[src/rtl/axis_pkg.sv]
// Shared stream-side constants: checker state encoding and the 8-bit LFSR
// polynomial used by both the checker's ready generator and random sources.
package axis_pkg;

    typedef enum logic {
        HUNT = 1'b0,
        LOCK = 1'b1
    } state_e;

    // x^8 + x^6 + x^5 + x^4 + 1, shift-left Fibonacci: feedback taps on bits 7,5,4,3
    localparam logic [7:0] LFSR_TAPS = 8'hB8;

    function automatic logic [7:0] lfsr8_step(input logic [7:0] cur);
        return {cur[6:0], ^(cur & LFSR_TAPS)};
    endfunction

endpackage

[src/rtl/lfsr8.sv]
// Free-running 8-bit maximal-length LFSR, shared between stream sources and sinks.
module lfsr8
    import axis_pkg::*;
#(
    parameter logic [7:0] SEED = 8'hA5
) (
    input  logic       clock,
    input  logic       reset,
    output logic [7:0] state
);

    always_ff @(posedge clock or posedge reset) begin
        if (reset) begin
            state <= SEED;
        end else begin
            state <= lfsr8_step(state);
        end
    end

endmodule

[config.mk]
export PLATFORM = asap7
export DESIGN_NAME = lfsr8
export DESIGN_NICKNAME = d
export VERILOG_FILES = /design/src/rtl/axis_pkg.sv /design/src/rtl/lfsr8.sv
export SDC_FILE = /design/constraint.sdc
export NUM_CORES = 1
export LEC_CHECK = 0
export BUFFER_PORTS_ARGS = -buffer_cell BUFx2_ASAP7_75t_R
export CAP_MARGIN = 40
export CELL_PAD_IN_SITES_DETAIL_PLACEMENT = 2
export CELL_PAD_IN_SITES_GLOBAL_PLACEMENT = 2
export CORE_AREA = 1 1 5.1 5.3
export CORNER = TC
export CTS_CLUSTER_SIZE = 16
export DETAILED_ROUTE_END_ITERATION = 8
export DIE_AREA = 0 0 6.1 6.3
export GPL_TIMING_DRIVEN = 0
export PLACE_DENSITY = 0.61
export SETUP_SLACK_MARGIN = 20.0
export SLEW_MARGIN = 15
export SYNTH_ARGS = -nofsm -noshare
export SYNTH_HDL_FRONTEND = slang
export SYNTH_SLANG_ARGS = --single-unit
[constraint.sdc]
# times in ps, capacitances in fF
create_clock -name clock -period 130 [get_ports clock]
set_input_delay 26 -clock clock [delete_from_list [all_inputs] [get_ports clock]]
set_output_delay 26 -clock clock [all_outputs]
set_load 0.5 [all_outputs]
[asap7_excerpts/config.mk]
# Some lines of asap7/config.mk
# A value set with ?= is a default, which the design's own settings replace.
export DONT_USE_CELLS          = *x1p*_ASAP7* *xp*_ASAP7*
export DONT_USE_CELLS          += SDF* ICG*
export MIN_ROUTING_LAYER       ?= M2
export MIN_CLK_ROUTING_LAYER   ?= M4
export MAX_ROUTING_LAYER       ?= M7
[asap7_excerpts/tech.lef]
# Some lines of asap7/lef/asap7_tech_1x_201209.lef
LAYER M1
  TYPE ROUTING ;
  DIRECTION VERTICAL ;
  PITCH 0.036 ;
  WIDTH 0.018 ;
END M1
LAYER M2
  TYPE ROUTING ;
  DIRECTION HORIZONTAL ;
  WIDTH 0.018 ;
  PITCH 0.045 0.036 ;
END M2
LAYER M3
  TYPE ROUTING ;
  DIRECTION VERTICAL ;
  PITCH 0.036 ;
  WIDTH 0.018 ;
END M3
LAYER M4
  TYPE ROUTING ;
  DIRECTION HORIZONTAL ;
  PITCH 0.048 ;
  WIDTH 0.024 ;
END M4
LAYER M5
  TYPE ROUTING ;
  DIRECTION VERTICAL ;
  PITCH 0.048 ;
  WIDTH 0.024 ;
END M5
LAYER M6
  TYPE ROUTING ;
  DIRECTION HORIZONTAL ;
  PITCH 0.064 ;
  WIDTH 0.032 ;
END M6
LAYER M7
  TYPE ROUTING ;
  DIRECTION VERTICAL ;
  PITCH 0.064 ;
  WIDTH 0.032 ;
  TYPE ROUTING ;
  DIRECTION VERTICAL ;
END M7
# Some lines of asap7/lef/asap7sc7p5t_28_R_1x_220121a.lef
SITE asap7sc7p5t
  CLASS CORE ;
  SIZE 0.054 BY 0.270 ;
END asap7sc7p5t
[asap7_excerpts/setRC.tcl]
# Some lines of asap7/setRC.tcl
# Resistance in kohm and capacitance in fF, per um of wire. Final timing uses extracted values instead.
set_layer_rc -layer M2 -resistance 4.62311E-02 -capacitance 1.84542E-01
set_layer_rc -layer M3 -resistance 3.63251E-02 -capacitance 1.53955E-01
set_layer_rc -layer M4 -resistance 2.03083E-02 -capacitance 1.89434E-01
set_layer_rc -layer M5 -resistance 1.93005E-02 -capacitance 1.71593E-01
set_layer_rc -layer M6 -resistance 1.18619E-02 -capacitance 1.76146E-01
set_layer_rc -layer M7 -resistance 1.25311E-02 -capacitance 1.47030E-01
set_wire_rc -signal -resistance 3.23151E-02 -capacitance 1.73323E-01
set_wire_rc -clock -resistance 5.13971E-02 -capacitance 1.44549E-01
[asap7_excerpts/cells.lib]
/* Parts of the Liberty data used for synthesis and timing (excerpt, values as in the source). It
   holds, for a selection of cell families, the type with the most total area after synthesis of run
   1. Some cells of the worst setup path after synthesis of run 1 are included. Delay tables are
   given for some arcs of that path, cut to the rows and columns near its slews and loads. Where
   several tables fit an arc's edges, the slowest sets its delay; tables that set no delay on this
   path are left out. All files have the units and conditions of the first. Everything else is left
   out. */
/* asap7/lib/NLDM/asap7sc7p5t_INVBUF_RVT_TT_nldm_220122.lib.gz */
library (asap7sc7p5t_INVBUF_RVT_TT_nldm_211120) {
  delay_model : table_lookup;
  capacitive_load_unit (1,ff);
  leakage_power_unit : "1pW";
  time_unit : "1ps";
  voltage_unit : "1V";
  input_threshold_pct_fall : 50;
  input_threshold_pct_rise : 50;
  nom_temperature : 25;
  nom_voltage : 0.7;
  output_threshold_pct_fall : 50;
  output_threshold_pct_rise : 50;
  slew_lower_threshold_pct_fall : 10;
  slew_lower_threshold_pct_rise : 10;
  slew_upper_threshold_pct_fall : 90;
  slew_upper_threshold_pct_rise : 90;
  operating_conditions (PVT_0P7V_25C) {
    process : 1;
    temperature : 25;
    voltage : 0.7;
  }
  cell (INVx1_ASAP7_75t_R) {
    area : 0.04374;
    leakage_power () {
      value : 51.1588;
    }
    pin (Y) {
      direction : output;
      function : "!A";
    }
    pin (A) {
      direction : input;
      capacitance : 0.619928;
    }
  }
}
/* asap7/lib/NLDM/asap7sc7p5t_SEQ_RVT_TT_nldm_220123.lib */
library (asap7sc7p5t_SEQ_RVT_TT_nldm_220123) {
  lu_table_template (delay_template_7x7) {
    variable_1 : input_net_transition;
    variable_2 : total_output_net_capacitance;
  }
  cell (DFFASRHQNx1_ASAP7_75t_R) {
    area : 0.37908;
    leakage_power () {
      value : 288.555;
    }
    pin (QN) {
      direction : output;
      function : "IQN";
      timing () {
        related_pin : "CLK";
        timing_sense : non_unate;
        timing_type : rising_edge;
        cell_rise (delay_template_7x7) {
          index_1 ("5, 10, 20");
          index_2 ("1.44, 2.88, 5.76");
          values ( \
            "56.4726, 65.0016, 79.1087", \
            "58.1956, 66.7304, 80.8384", \
            "61.5683, 70.0939, 84.197" \
          );
        }
      }
    }
    pin (CLK) {
      direction : input;
      capacitance : 0.462899;
    }
    pin (D) {
      direction : input;
      capacitance : 0.561679;
    }
    pin (RESETN) {
      direction : input;
      capacitance : 0.73979;
    }
    pin (SETN) {
      direction : input;
      capacitance : 1.07945;
    }
    ff (IQN,IQNN) {
      clear : "!SETN";
      clocked_on : "CLK";
      next_state : "!D";
      preset : "!RESETN";
    }
  }
}
/* asap7/lib/NLDM/asap7sc7p5t_SIMPLE_RVT_TT_nldm_211120.lib.gz */
library (asap7sc7p5t_SIMPLE_RVT_TT_nldm_211120) {
  lu_table_template (delay_template_7x7_x1) {
    variable_1 : input_net_transition;
    variable_2 : total_output_net_capacitance;
  }
  cell (TIEHIx1_ASAP7_75t_R) {
    area : 0.04374;
    leakage_power () {
      value : 0.876833;
    }
    pin (H) {
      direction : output;
      function : "1";
    }
  }
  cell (XNOR2x1_ASAP7_75t_R) {
    area : 0.17496;
    leakage_power () {
      value : 232.348;
    }
    pin (Y) {
      direction : output;
      function : "(A * B) + (!A * !B)";
      timing () {
        related_pin : "A";
        timing_sense : positive_unate;
        timing_type : combinational;
        when : "B";
        cell_rise (delay_template_7x7_x1) {
          index_1 ("10, 20, 40, 80");
          index_2 ("0.72, 1.44");
          values ( \
            "20.4798, 22.534", \
            "23.5753, 25.6192", \
            "28.7281, 30.9303", \
            "35.9448, 38.1069" \
          );
        }
      }
    }
    pin (A) {
      direction : input;
      capacitance : 1.51956;
    }
    pin (B) {
      direction : input;
      capacitance : 1.51635;
    }
  }
  cell (XOR2x1_ASAP7_75t_R) {
    area : 0.17496;
    pin (Y) {
      direction : output;
      function : "(A * !B) + (!A * B)";
      timing () {
        related_pin : "A";
        timing_sense : positive_unate;
        timing_type : combinational;
        when : "!B";
        cell_rise (delay_template_7x7_x1) {
          index_1 ("10, 20, 40");
          index_2 ("0.72, 1.44, 2.88");
          values ( \
            "18.8994, 21.9904, 27.8812", \
            "22.1141, 25.1742, 31.0449", \
            "26.7859, 29.843, 35.7041" \
          );
        }
      }
    }
    pin (A) {
      direction : input;
      capacitance : 1.519;
    }
    pin (B) {
      direction : input;
      capacitance : 1.52258;
    }
  }
}
**The excerpt's cells in the synthesized netlist of run 1**

Instances and area:

| cell | number | total area (µm²) |
|---|---|---|
| DFFASRHQNx1 | 8 | 3.033 |
| INVx1 | 9 | 0.394 |
| XNOR2x1 | 2 | 0.350 |
| XOR2x1 | 1 | 0.175 |
| TIEHIx1 | 1 | 0.044 |
| total | 21 | 3.995 |

**Cell delays on the worst setup path before layout of run 1**

No wires, ideal clock.

- Path type: reg-to-reg
- Launch clock arrival: 0.0 ps

Arcs:

| cell | arc | edge in and out | input transition (ps) | fanout | load capacitance (fF) | arc delay (ps) |
|---|---|---|---|---|---|---|
| DFFASRHQNx1 | CLK -> QN | rise -> rise | 0.0 | 2 | 2.14 | 58.9 |
| XOR2x1 | A -> Y | rise -> rise | 32.6 | 1 | 1.49 | 28.3 |
| XNOR2x1 | A -> Y | rise -> rise | 24.3 | 1 | 0.56 | 24.2 |

- Arrival: 111.4 ps
- Required time: 105.3 ps
- Slack: -6.1 ps

==> flow_metrics.py, run 1 <==
metrics = {
    "global_routing": {
        "grt_use_total": 0.03568,
        "first_global_vias": 326,
        "grt_max_degree": 9,
        "grt_pass1_wl_um": 148,
        "gr-total-overflow": 0,
    },
    "floorplanning": {
        "row_count": 15,
        "coreArea_um2": 16.40,
        "die_w_um": 6.100,
        "initial_core_util": 0.2436,
        "die-height_um": 6.300,
        "ios": 10,
        "die_area_um2": 38.43,
    },
    "place": {
        "gp_congestion": 0.4717,
        "hpwl_um": 57.30,
        "port_buffers": 9,
        "place_area_um2": 5.832,
    },
    "synth": {
        "synth-xor-area-share": 0.1314,
        "synth_compound_area_frac": 0,
        "ys_ff_latch": 8,
        "synthDistinctLibCells": 5,
        "yosys_warnings": 1,
        "syn_area_per_cell_um2": 0.1902,
        "synth_fa_ha_area_frac": 0,
        "syn_area_um2": 3.995,
        "ys_seq_area_frac": 0.7591,
        "synthSimpleGateAreaFrac": 0,
        "syn_inst": 21,
        "synth_comb_area_leader": "XOR/XNOR gates",
    },
    "critical_path": {
        "reg2reg_slack_ps": -29,
        "start_kind": "register",
        "critical_path_required_ps": 104,
        "worstPathArrival_ps": 135,
        "path_class": "reg -> out",
        "crit_fanout": 2,
        "r2r_start": "state[4]",
        "worst_setup_path_end_kind": "output port",
        "worstSetupStartpoint": "state[5]",
    },
    "outcome": {
        "status": "complete, but fails checks",
        "violations": "setup timing",
    },
    "clock_network": {
        "cts_made_buffers": 3,
        "cts.path.max_buffers": 2,
        "cts-hold-fix-buffers": 0,
        "clkSlewWorstSetupHoldPaths_ps": 15,
        "clock_latency_ps": 37,
        "htree_num_levels": 1,
        "cts_root_buf": "BUFx2",
        "cts_sinks": 8,
        "cts_tree": "done",
    },
    "detailed_routing": {
        "totalWireLength_um": 89,
        "vias": 296,
        "first_pass_iters": 2,
        "route.m4.wl_um": 7,
        "drt_iter0_drc": 1,
        "drc_errors": 0,
        "ant_nets": 0,
        "wl_m3_um": 51,
        "m2_length_um": 23,
        "viasPerCell": 3.566,
        "wl_per_cell_um": 1.072,
    },
    "power_and_ir_drop": {
        "power_density_nw_per_um2": 12300,
        "vdd_ir_drop_max_v": 0.002468,
        "total_leakage_power_nw": 6.934,
    },
    "cells_and_area": {
        "multiInputGateArea_um2": 0.5249,
        "seqCellArea_um2": 3.033,
        "largestRegisters": "state (8)",
        "largest_reg_flops": 8,
        "utilization": 0.4489,
        "nNetsFinal": 57,
        "largest-register": "state",
        "drive_above_1_share": 0.4717,
        "design_area_um2": 7.363,
        "fillers": 118,
        "syn_to_final_growth_pct": 84.30,
        "antenna_cells": 0,
    },
    "sta": {
        "setup_viol": 9,
        "finalMaxSlewViolations": 0,
        "finalCritPeriodShare": 1.242,
        "fmax_mhz": 6194,
        "hold_slack_ps": 2.437,
        "slew_headroom": 0.7512,
        "worstMarginPinSlew_ps": 79.63,
        "period_needed_ps": 161.4,
        "finalHoldViolations": 0,
        "fin_ws_ps": -31.44,
        "rsz0062_at_grt": "true",
        "clock_skew_ps": 1.907,
    },
    "min_path": {
        "min_path_type": "in -> async",
    },
    "run": {
        "max_cap_violations": 0,
    },
}
-- cell families (layout without fill, tap and decap cells) --
kind of cell  count (synthesis)  in the layout
buf+inv                       9             34
xor+xnor                      3              3
other cells                   1              8
flops                         8              8
-- area by class of cell --
| type | count | share of cell area |
|---|---|---|
| Clock buffer | 3 | 0.02970 |
| Timing Repair Buffer | 22 | 0.2673 |
| Tap cell | 30 | 0.1188 |
| Inverter | 9 | 0.05347 |
| Multi-Input combinational cell | 3 | 0.07129 |
| Sequential cell | 8 | 0.4119 |
| Tie cell | 8 | 0.04752 |
-- critical path, stage by stage (launching register included) --
cell	delay (ps)
DFFASRHQNx1	61
INVx1	17
BUFx3	20
-- routing by layer --
metal  track usage  share of wire
M7               0              0
M2         0.04984           0.26
M6               0              0
M5         0.02938          0.067
M4         0.02523          0.079
M3         0.07160           0.57
-- worst paths after layout --
kind                       cells after the start        to
setup / recovery                               2  state[5]
hold / removal                                 2  state[1]
hold reg to reg                                1  state[5]
max in group asynchronous                      2  state[5]
min in group clock                             1  state[5]
setup reg to reg                               4  state[0]
-- cell usage in the layout, fill, tap and decap left out --
master	n
TIEHIx1	8
BUFx3	20
XNOR2x1	2
BUFx2	4
BUFx6f	1
XOR2x1	1
INVx1	9
DFFASRHQNx1	8
-- repair_timing --
action | in CTS | in global routing
pin swaps | 1 | 1
gates resized for setup | 8 | 1
gates cloned | 0 | 0
endpoints found under the setup margin | 9 | 11
setup buffers | 9 | 4
-- power breakdown --
part,switching (mW),total (mW),internal [mW]
combinational,0.00333,0.00381,0.000473
clock,0.0241,0.0477,0.0236
sequential,0,0.0391,0.0391
-- per-stage QoR --
step	setup WS [ps]	TNS (ps)	instances	power, mW
floorplan	-6.080	-6.080	28	0.04287
global placement	-10.74	-10.74	67	0.04361
detailed placement	-10.58	-10.58	67	0.04367
CTS	-33.40	-237.3	79	0.09127
global route	-37.38	-297.1	83	0.09398
finish	-31.44	-244.9	83	0.09057
-- cells in the mapped netlist --
| master | instances | area, um2 |
|---|---|---|
| DFFASRHQNx1 | 8 | 3.033 |
| INVx1 | 9 | 0.3937 |
| TIEHIx1 | 1 | 0.04374 |
| XOR2x1 | 1 | 0.1750 |
| XNOR2x1 | 2 | 0.3499 |
(Power assumes the default switching activity.)
==> run 2: changes to the inputs <==
--- a/config.mk
+++ b/config.mk
@@ -9,14 +9,15 @@
 export CAP_MARGIN = 40
 export CELL_PAD_IN_SITES_DETAIL_PLACEMENT = 2
 export CELL_PAD_IN_SITES_GLOBAL_PLACEMENT = 2
-export CORE_AREA = 1 1 5.1 5.3
+export CORE_AREA = 3 3 7.1 7.3
 export CORNER = TC
 export CTS_CLUSTER_SIZE = 16
 export DETAILED_ROUTE_END_ITERATION = 8
-export DIE_AREA = 0 0 6.1 6.3
+export DIE_AREA = 0 0 10.1 10.3
 export GPL_TIMING_DRIVEN = 0
 export PLACE_DENSITY = 0.61
 export SETUP_SLACK_MARGIN = 20.0
+export SKIP_CTS_REPAIR_TIMING = 1
 export SLEW_MARGIN = 15
 export SYNTH_ARGS = -nofsm -noshare
 export SYNTH_HDL_FRONTEND = slang
==> run 2 against run 1 <==
  * Highest routed layer unchanged
  * Register-to-register slack better by 11 ps
  * Worst hold slack better by 0.11 ps
  * The run still ends with setup timing unresolved
  * Via count shrank 18%
  * Utilization shrank 3.6 points
  * Combinational power shrank 2%
  * Largest power group unchanged
  * Largest cell class unchanged
  * Critical path type unchanged
==> flow_metrics.py, run 2 (same netlist as run 1, synthesis figures left out) <==
metrics = {
    "outcome": {
        "status": "complete, but fails checks",
        "violations": "setup timing",
    },
    "cells_and_area": {
        "multiInputGateArea_um2": 0.5249,
        "design_area_um2": 6.780,
        "seqCellArea_um2": 3.033,
        "antenna_cells": 0,
        "fillers": 106,
        "syn_to_final_growth_pct": 69.70,
        "nNetsFinal": 51,
        "largest-register": "state",
        "drive_above_1_share": 0.4043,
        "largestRegisters": "state (8)",
        "layout_common_cells": "15 x BUFx3, 9 x INVx1, 8 x DFFASRHQNx1, 8 x TIEHIx1, 4 x BUFx2",
        "final_common_cell": "BUFx3",
        "largest_reg_flops": 8,
    },
    "clock_network": {
        "cts_sinks": 8,
        "clkSlewWorstSetupHoldPaths_ps": 15,
        "cts.path.max_buffers": 2,
        "clock_latency_ps": 37,
        "htree_num_levels": 1,
        "cts_made_buffers": 3,
        "cts_root_buf": "BUFx2",
        "cts_tree": "done",
    },
    "critical_path": {
        "path_cells": "INVx1, BUFx3",
        "cp_slowest_cell": "DFFASRHQNx1",
        "worst_setup_path_end_kind": "output port",
        "crit_fanout": 2,
        "critical_path_required_ps": 104,
        "path_class": "reg -> out",
        "worstPathArrival_ps": 143,
        "slowest_delay_ps": 67,
        "start_kind": "register",
    },
    "sta": {
        "fmax_mhz": 5901,
        "finalCritPeriodShare": 1.304,
        "setup_viol": 9,
        "finalMaxSlewViolations": 0,
        "clock_skew_ps": 1.945,
        "period_needed_ps": 169.5,
        "worstMarginPinSlew_ps": 79.95,
        "slew_headroom": 0.7502,
        "finalHoldViolations": 0,
        "tns_ps": -243.4,
        "fin_ws_ps": -39.47,
        "hold_slack_ps": 2.546,
        "rsz0062_at_grt": "true",
    },
    "floorplanning": {
        "die-height_um": 10.30,
        "ios": 10,
        "die_area_um2": 104.0,
        "die_w_um": 10.10,
        "initial_core_util": 0.2436,
        "row_count": 15,
        "coreArea_um2": 16.40,
    },
    "global_routing": {
        "first_global_vias": 246,
        "grt_use_total": 0.01206,
        "grt_max_degree": 9,
        "gr-total-overflow": 0,
        "grt_pass1_wl_um": 137,
    },
    "detailed_routing": {
        "drt_iter0_drc": 1,
        "drc_errors": 0,
        "viasPerCell": 3.143,
        "m2_length_um": 24,
        "wl_m3_um": 54,
        "wl_per_cell_um": 1.260,
        "route.m4.wl_um": 13,
        "totalWireLength_um": 97,
        "first_pass_iters": 2,
        "ant_nets": 0,
        "vias": 242,
    },
    "min_path": {
        "min_path_type": "in -> async",
    },
    "place": {
        "gp_congestion": 0.4405,
        "place_area_um2": 5.832,
        "hpwl_um": 76.70,
        "port_buffers": 9,
    },
    "power_and_ir_drop": {
        "power_density_nw_per_um2": 13270,
        "power.total_mw": 0.08996,
        "vdd_ir_drop_max_v": 0.002046,
        "total_leakage_power_nw": 5.497,
    },
    "run": {
        "max_cap_violations": 0,
    },
}
## run 2: final cells by class
| cell class | count | area share |
|---|---|---|
| inverters | 9 | 0.05806 |
| well taps | 30 | 0.1290 |
| multi-input cells | 3 | 0.07742 |
| repair buffers | 16 | 0.2043 |
| tie cells | 8 | 0.05161 |
| clock buffers | 3 | 0.03226 |
| flip-flops and latches | 8 | 0.4473 |
## run 2: layer usage
layer	vias up	track usage	share of wire
M1	92	-	-
M2	122	0.01515	0.25
M3	17	0.02326	0.56
M4	11	0.01297	0.13
M5	0	0.008739	0.052
M6	0	0	0
M7	-	0	0
## run 2: where the power goes
group	switching, mW	internal [mW]	leakage [nW]
clock	0.0236	0.0236	0.205
sequential	0	0.0391	1.12
combinational	0.00325	0.000473	4.17
total	0.0268	0.0631	5.50
## run 2: final timing paths
check                      startpoint        to  slack (ps)  cells after the start
max                          state[5]  state[5]         -39                      2
min                             reset  state[6]           3                      2
max reg2reg                  state[7]  state[0]         -18                      3
min reg2reg                  state[2]  state[3]          51                      1
max in group asynchronous       reset  state[2]          82                      2
min in group clock           state[2]  state[3]          51                      1
## run 2: stage by stage
| step | std cells | setup slack (ps) | utilization |
|---|---|---|---|
| 6_report | 77 | -39.47 | 0.4133 |
| 5_1_grt | 77 | -45.87 | 0.4133 |
| 4_1_cts | 70 | -43.52 | 0.3689 |
| 3_5_place_dp | 67 | -11.99 | 0.3556 |
| 3_3_place_gp | 67 | -10.83 | 0.3556 |
| 2_1_floorplan | 28 | -6.080 | - |
## run 2: worst max-delay path: cells and delay by family, from the launching register on
family / cells / cell delay, ps
flops: 1 / 67
buf+inv: 2 / 39
==> run 3: changes to the inputs <==
--- a/config.mk
+++ b/config.mk
@@ -11,6 +11,7 @@
 export CELL_PAD_IN_SITES_GLOBAL_PLACEMENT = 2
 export CORE_AREA = 3 3 7.1 7.3
 export CORNER = TC
+export CTS_BUF_LIST = BUFx8_ASAP7_75t_R
 export CTS_CLUSTER_SIZE = 16
 export DETAILED_ROUTE_END_ITERATION = 8
 export DIE_AREA = 0 0 10.1 10.3
==> run 3 against run 2 <==
  * The flow still finishes with violations (setup timing)
  * First-iteration DRC count rose by 100%
  * Clock skew fell by 1.3 ps
  * Non-clock buffer count fell by 2
==> flow_metrics.py, run 3 (same netlist as run 1, synthesis figures left out) <==
metrics = {
    "cells_and_area": {
        "drive_above_1_share": 0.3778,
        "syn_to_final_growth_pct": 72.99,
        "largest-register": "state",
        "design_area_um2": 6.911,
        "antenna_cells": 0,
        "final_common_cell": "BUFx3",
        "finalNonFillerCells": 75,
        "layout_common_cells": "13 x BUFx3, 9 x INVx1, 8 x DFFASRHQNx1, 8 x TIEHIx1, 3 x BUFx8",
        "largestRegisters": "state (8)",
        "utilization": 0.4213,
        "largest_reg_flops": 8,
        "nNetsFinal": 49,
    },
    "sta": {
        "clock_skew_ps": 0.6519,
        "rsz0062_at_grt": "true",
        "finalHoldViolations": 0,
        "worstMarginPinSlew_ps": 80.16,
        "slew_headroom": 0.7495,
        "finalCritPeriodShare": 1.321,
        "setup_viol": 9,
        "fin_ws_ps": -41.72,
        "finalMaxSlewViolations": 0,
        "period_needed_ps": 171.7,
        "fmax_mhz": 5823,
    },
    "outcome": {
        "violations": "setup timing",
        "status": "complete, but fails checks",
    },
    "detailed_routing": {
        "drc_errors": 0,
        "wl_m3_um": 50,
        "wl_per_cell_um": 1.240,
        "drt_iter0_drc": 2,
        "ant_nets": 0,
        "vias": 239,
        "first_pass_iters": 2,
        "totalWireLength_um": 93,
        "viasPerCell": 3.187,
        "m2_length_um": 22,
        "route.m4.wl_um": 14,
    },
    "place": {
        "place_area_um2": 5.832,
        "hpwl_um": 76.70,
        "dp.cells": 67,
        "gp_congestion": 0.4405,
        "port_buffers": 9,
    },
    "critical_path": {
        "worstPathArrival_ps": 146,
        "start_kind": "register",
        "worst_setup_path_end_kind": "output port",
        "path_class": "reg -> out",
        "crit_fanout": 2,
        "critical_path_required_ps": 104,
    },
    "global_routing": {
        "gr-total-overflow": 0,
        "grt_max_degree": 9,
        "first_global_vias": 255,
        "grt_use_total": 0.01226,
        "grt_pass1_wl_um": 140,
    },
    "power_and_ir_drop": {
        "total_leakage_power_nw": 5.608,
        "power_density_nw_per_um2": 21330,
        "vdd_ir_drop_max_v": 0.004304,
    },
    "clock_network": {
        "cts_made_buffers": 3,
        "clock_latency_ps": 41,
        "cts.path.max_buffers": 2,
        "cts_sinks": 8,
        "cts_root_buf": "BUFx8",
        "htree_num_levels": 1,
        "cts_tree": "done",
        "clkSlewWorstSetupHoldPaths_ps": 10,
    },
    "min_path": {
        "min_path_type": "in -> async",
    },
    "floorplanning": {
        "die_w_um": 10.10,
        "die_area_um2": 104.0,
        "die-height_um": 10.30,
        "initial_core_util": 0.2436,
        "coreArea_um2": 16.40,
        "row_count": 15,
        "ios": 10,
    },
    "run": {
        "max_cap_violations": 0,
    },
}
## run 3: changes by cell type in the layout (fill, tap and decap cells not counted)
cell and change:
BUFx2 -3, BUFx8 +3, BUFx3 -2
## run 3: power breakdown
part           switching [mW]  leakage, nW  internal [mW]  total [mW]
registers                   0         1.12         0.0393      0.0393
clock network          0.0266        0.716         0.0778       0.104
logic                 0.00324         3.77       0.000473     0.00372
## run 3: layout make-up
cell class | count | area (um2)
clock buffers | 3 | 0.5249
fillers | 106 | 9.492
inverters | 9 | 0.3937
multi-input cells | 3 | 0.5249
flip-flops and latches | 8 | 3.033
well taps | 30 | 0.8748
tie cells | 8 | 0.3499
repair buffers | 14 | 1.210
## run 3: worst max-delay path, stage by stage, from the launching register on
cell         delay [ps]
DFFASRHQNx1          65
INVx1                19
BUFx3                20
## run 3: worst paths after layout
kind,from,end,slack [ps],cells after the start
max in group asynchronous,reset,state[2],87,2
min reg2reg,state[2],state[3],51,1
max,state[4],state[4],-42,2
max reg2reg,state[7],state[0],-17,3
min in group clock,state[2],state[3],51,1
min,reset,state[6],0.8,2
## run 3: routing by layer
| layer | GRT usage | part of all wire | up-vias |
|---|---|---|---|
| M3 | 0.02326 | 0.54 | 17 |
| M4 | 0.01415 | 0.15 | 9 |
| M2 | 0.01515 | 0.24 | 124 |
| M5 | 0.008739 | 0.043 | 0 |
| M1 | - | - | 89 |
| M7 | 0 | 0 | - |
| M6 | 0 | 0 | 0 |
## run 3: stage by stage
| step | hold WS [ps] | total power, mW | TNS, ps | worst slack, ps |
|---|---|---|---|---|
| floorplan | 23.98 | 0.04287 | -6.080 | -6.080 |
| global route | 2.593 | 0.1526 | -305.3 | -46.46 |
| finish | 0.7771 | 0.1474 | -263.9 | -41.72 |
| global placement | 44.74 | 0.04360 | -10.83 | -10.83 |
| detailed placement | 46.07 | 0.04369 | -11.99 | -11.99 |
| CTS | 1.602 | 0.1486 | -294.9 | -45.60 |
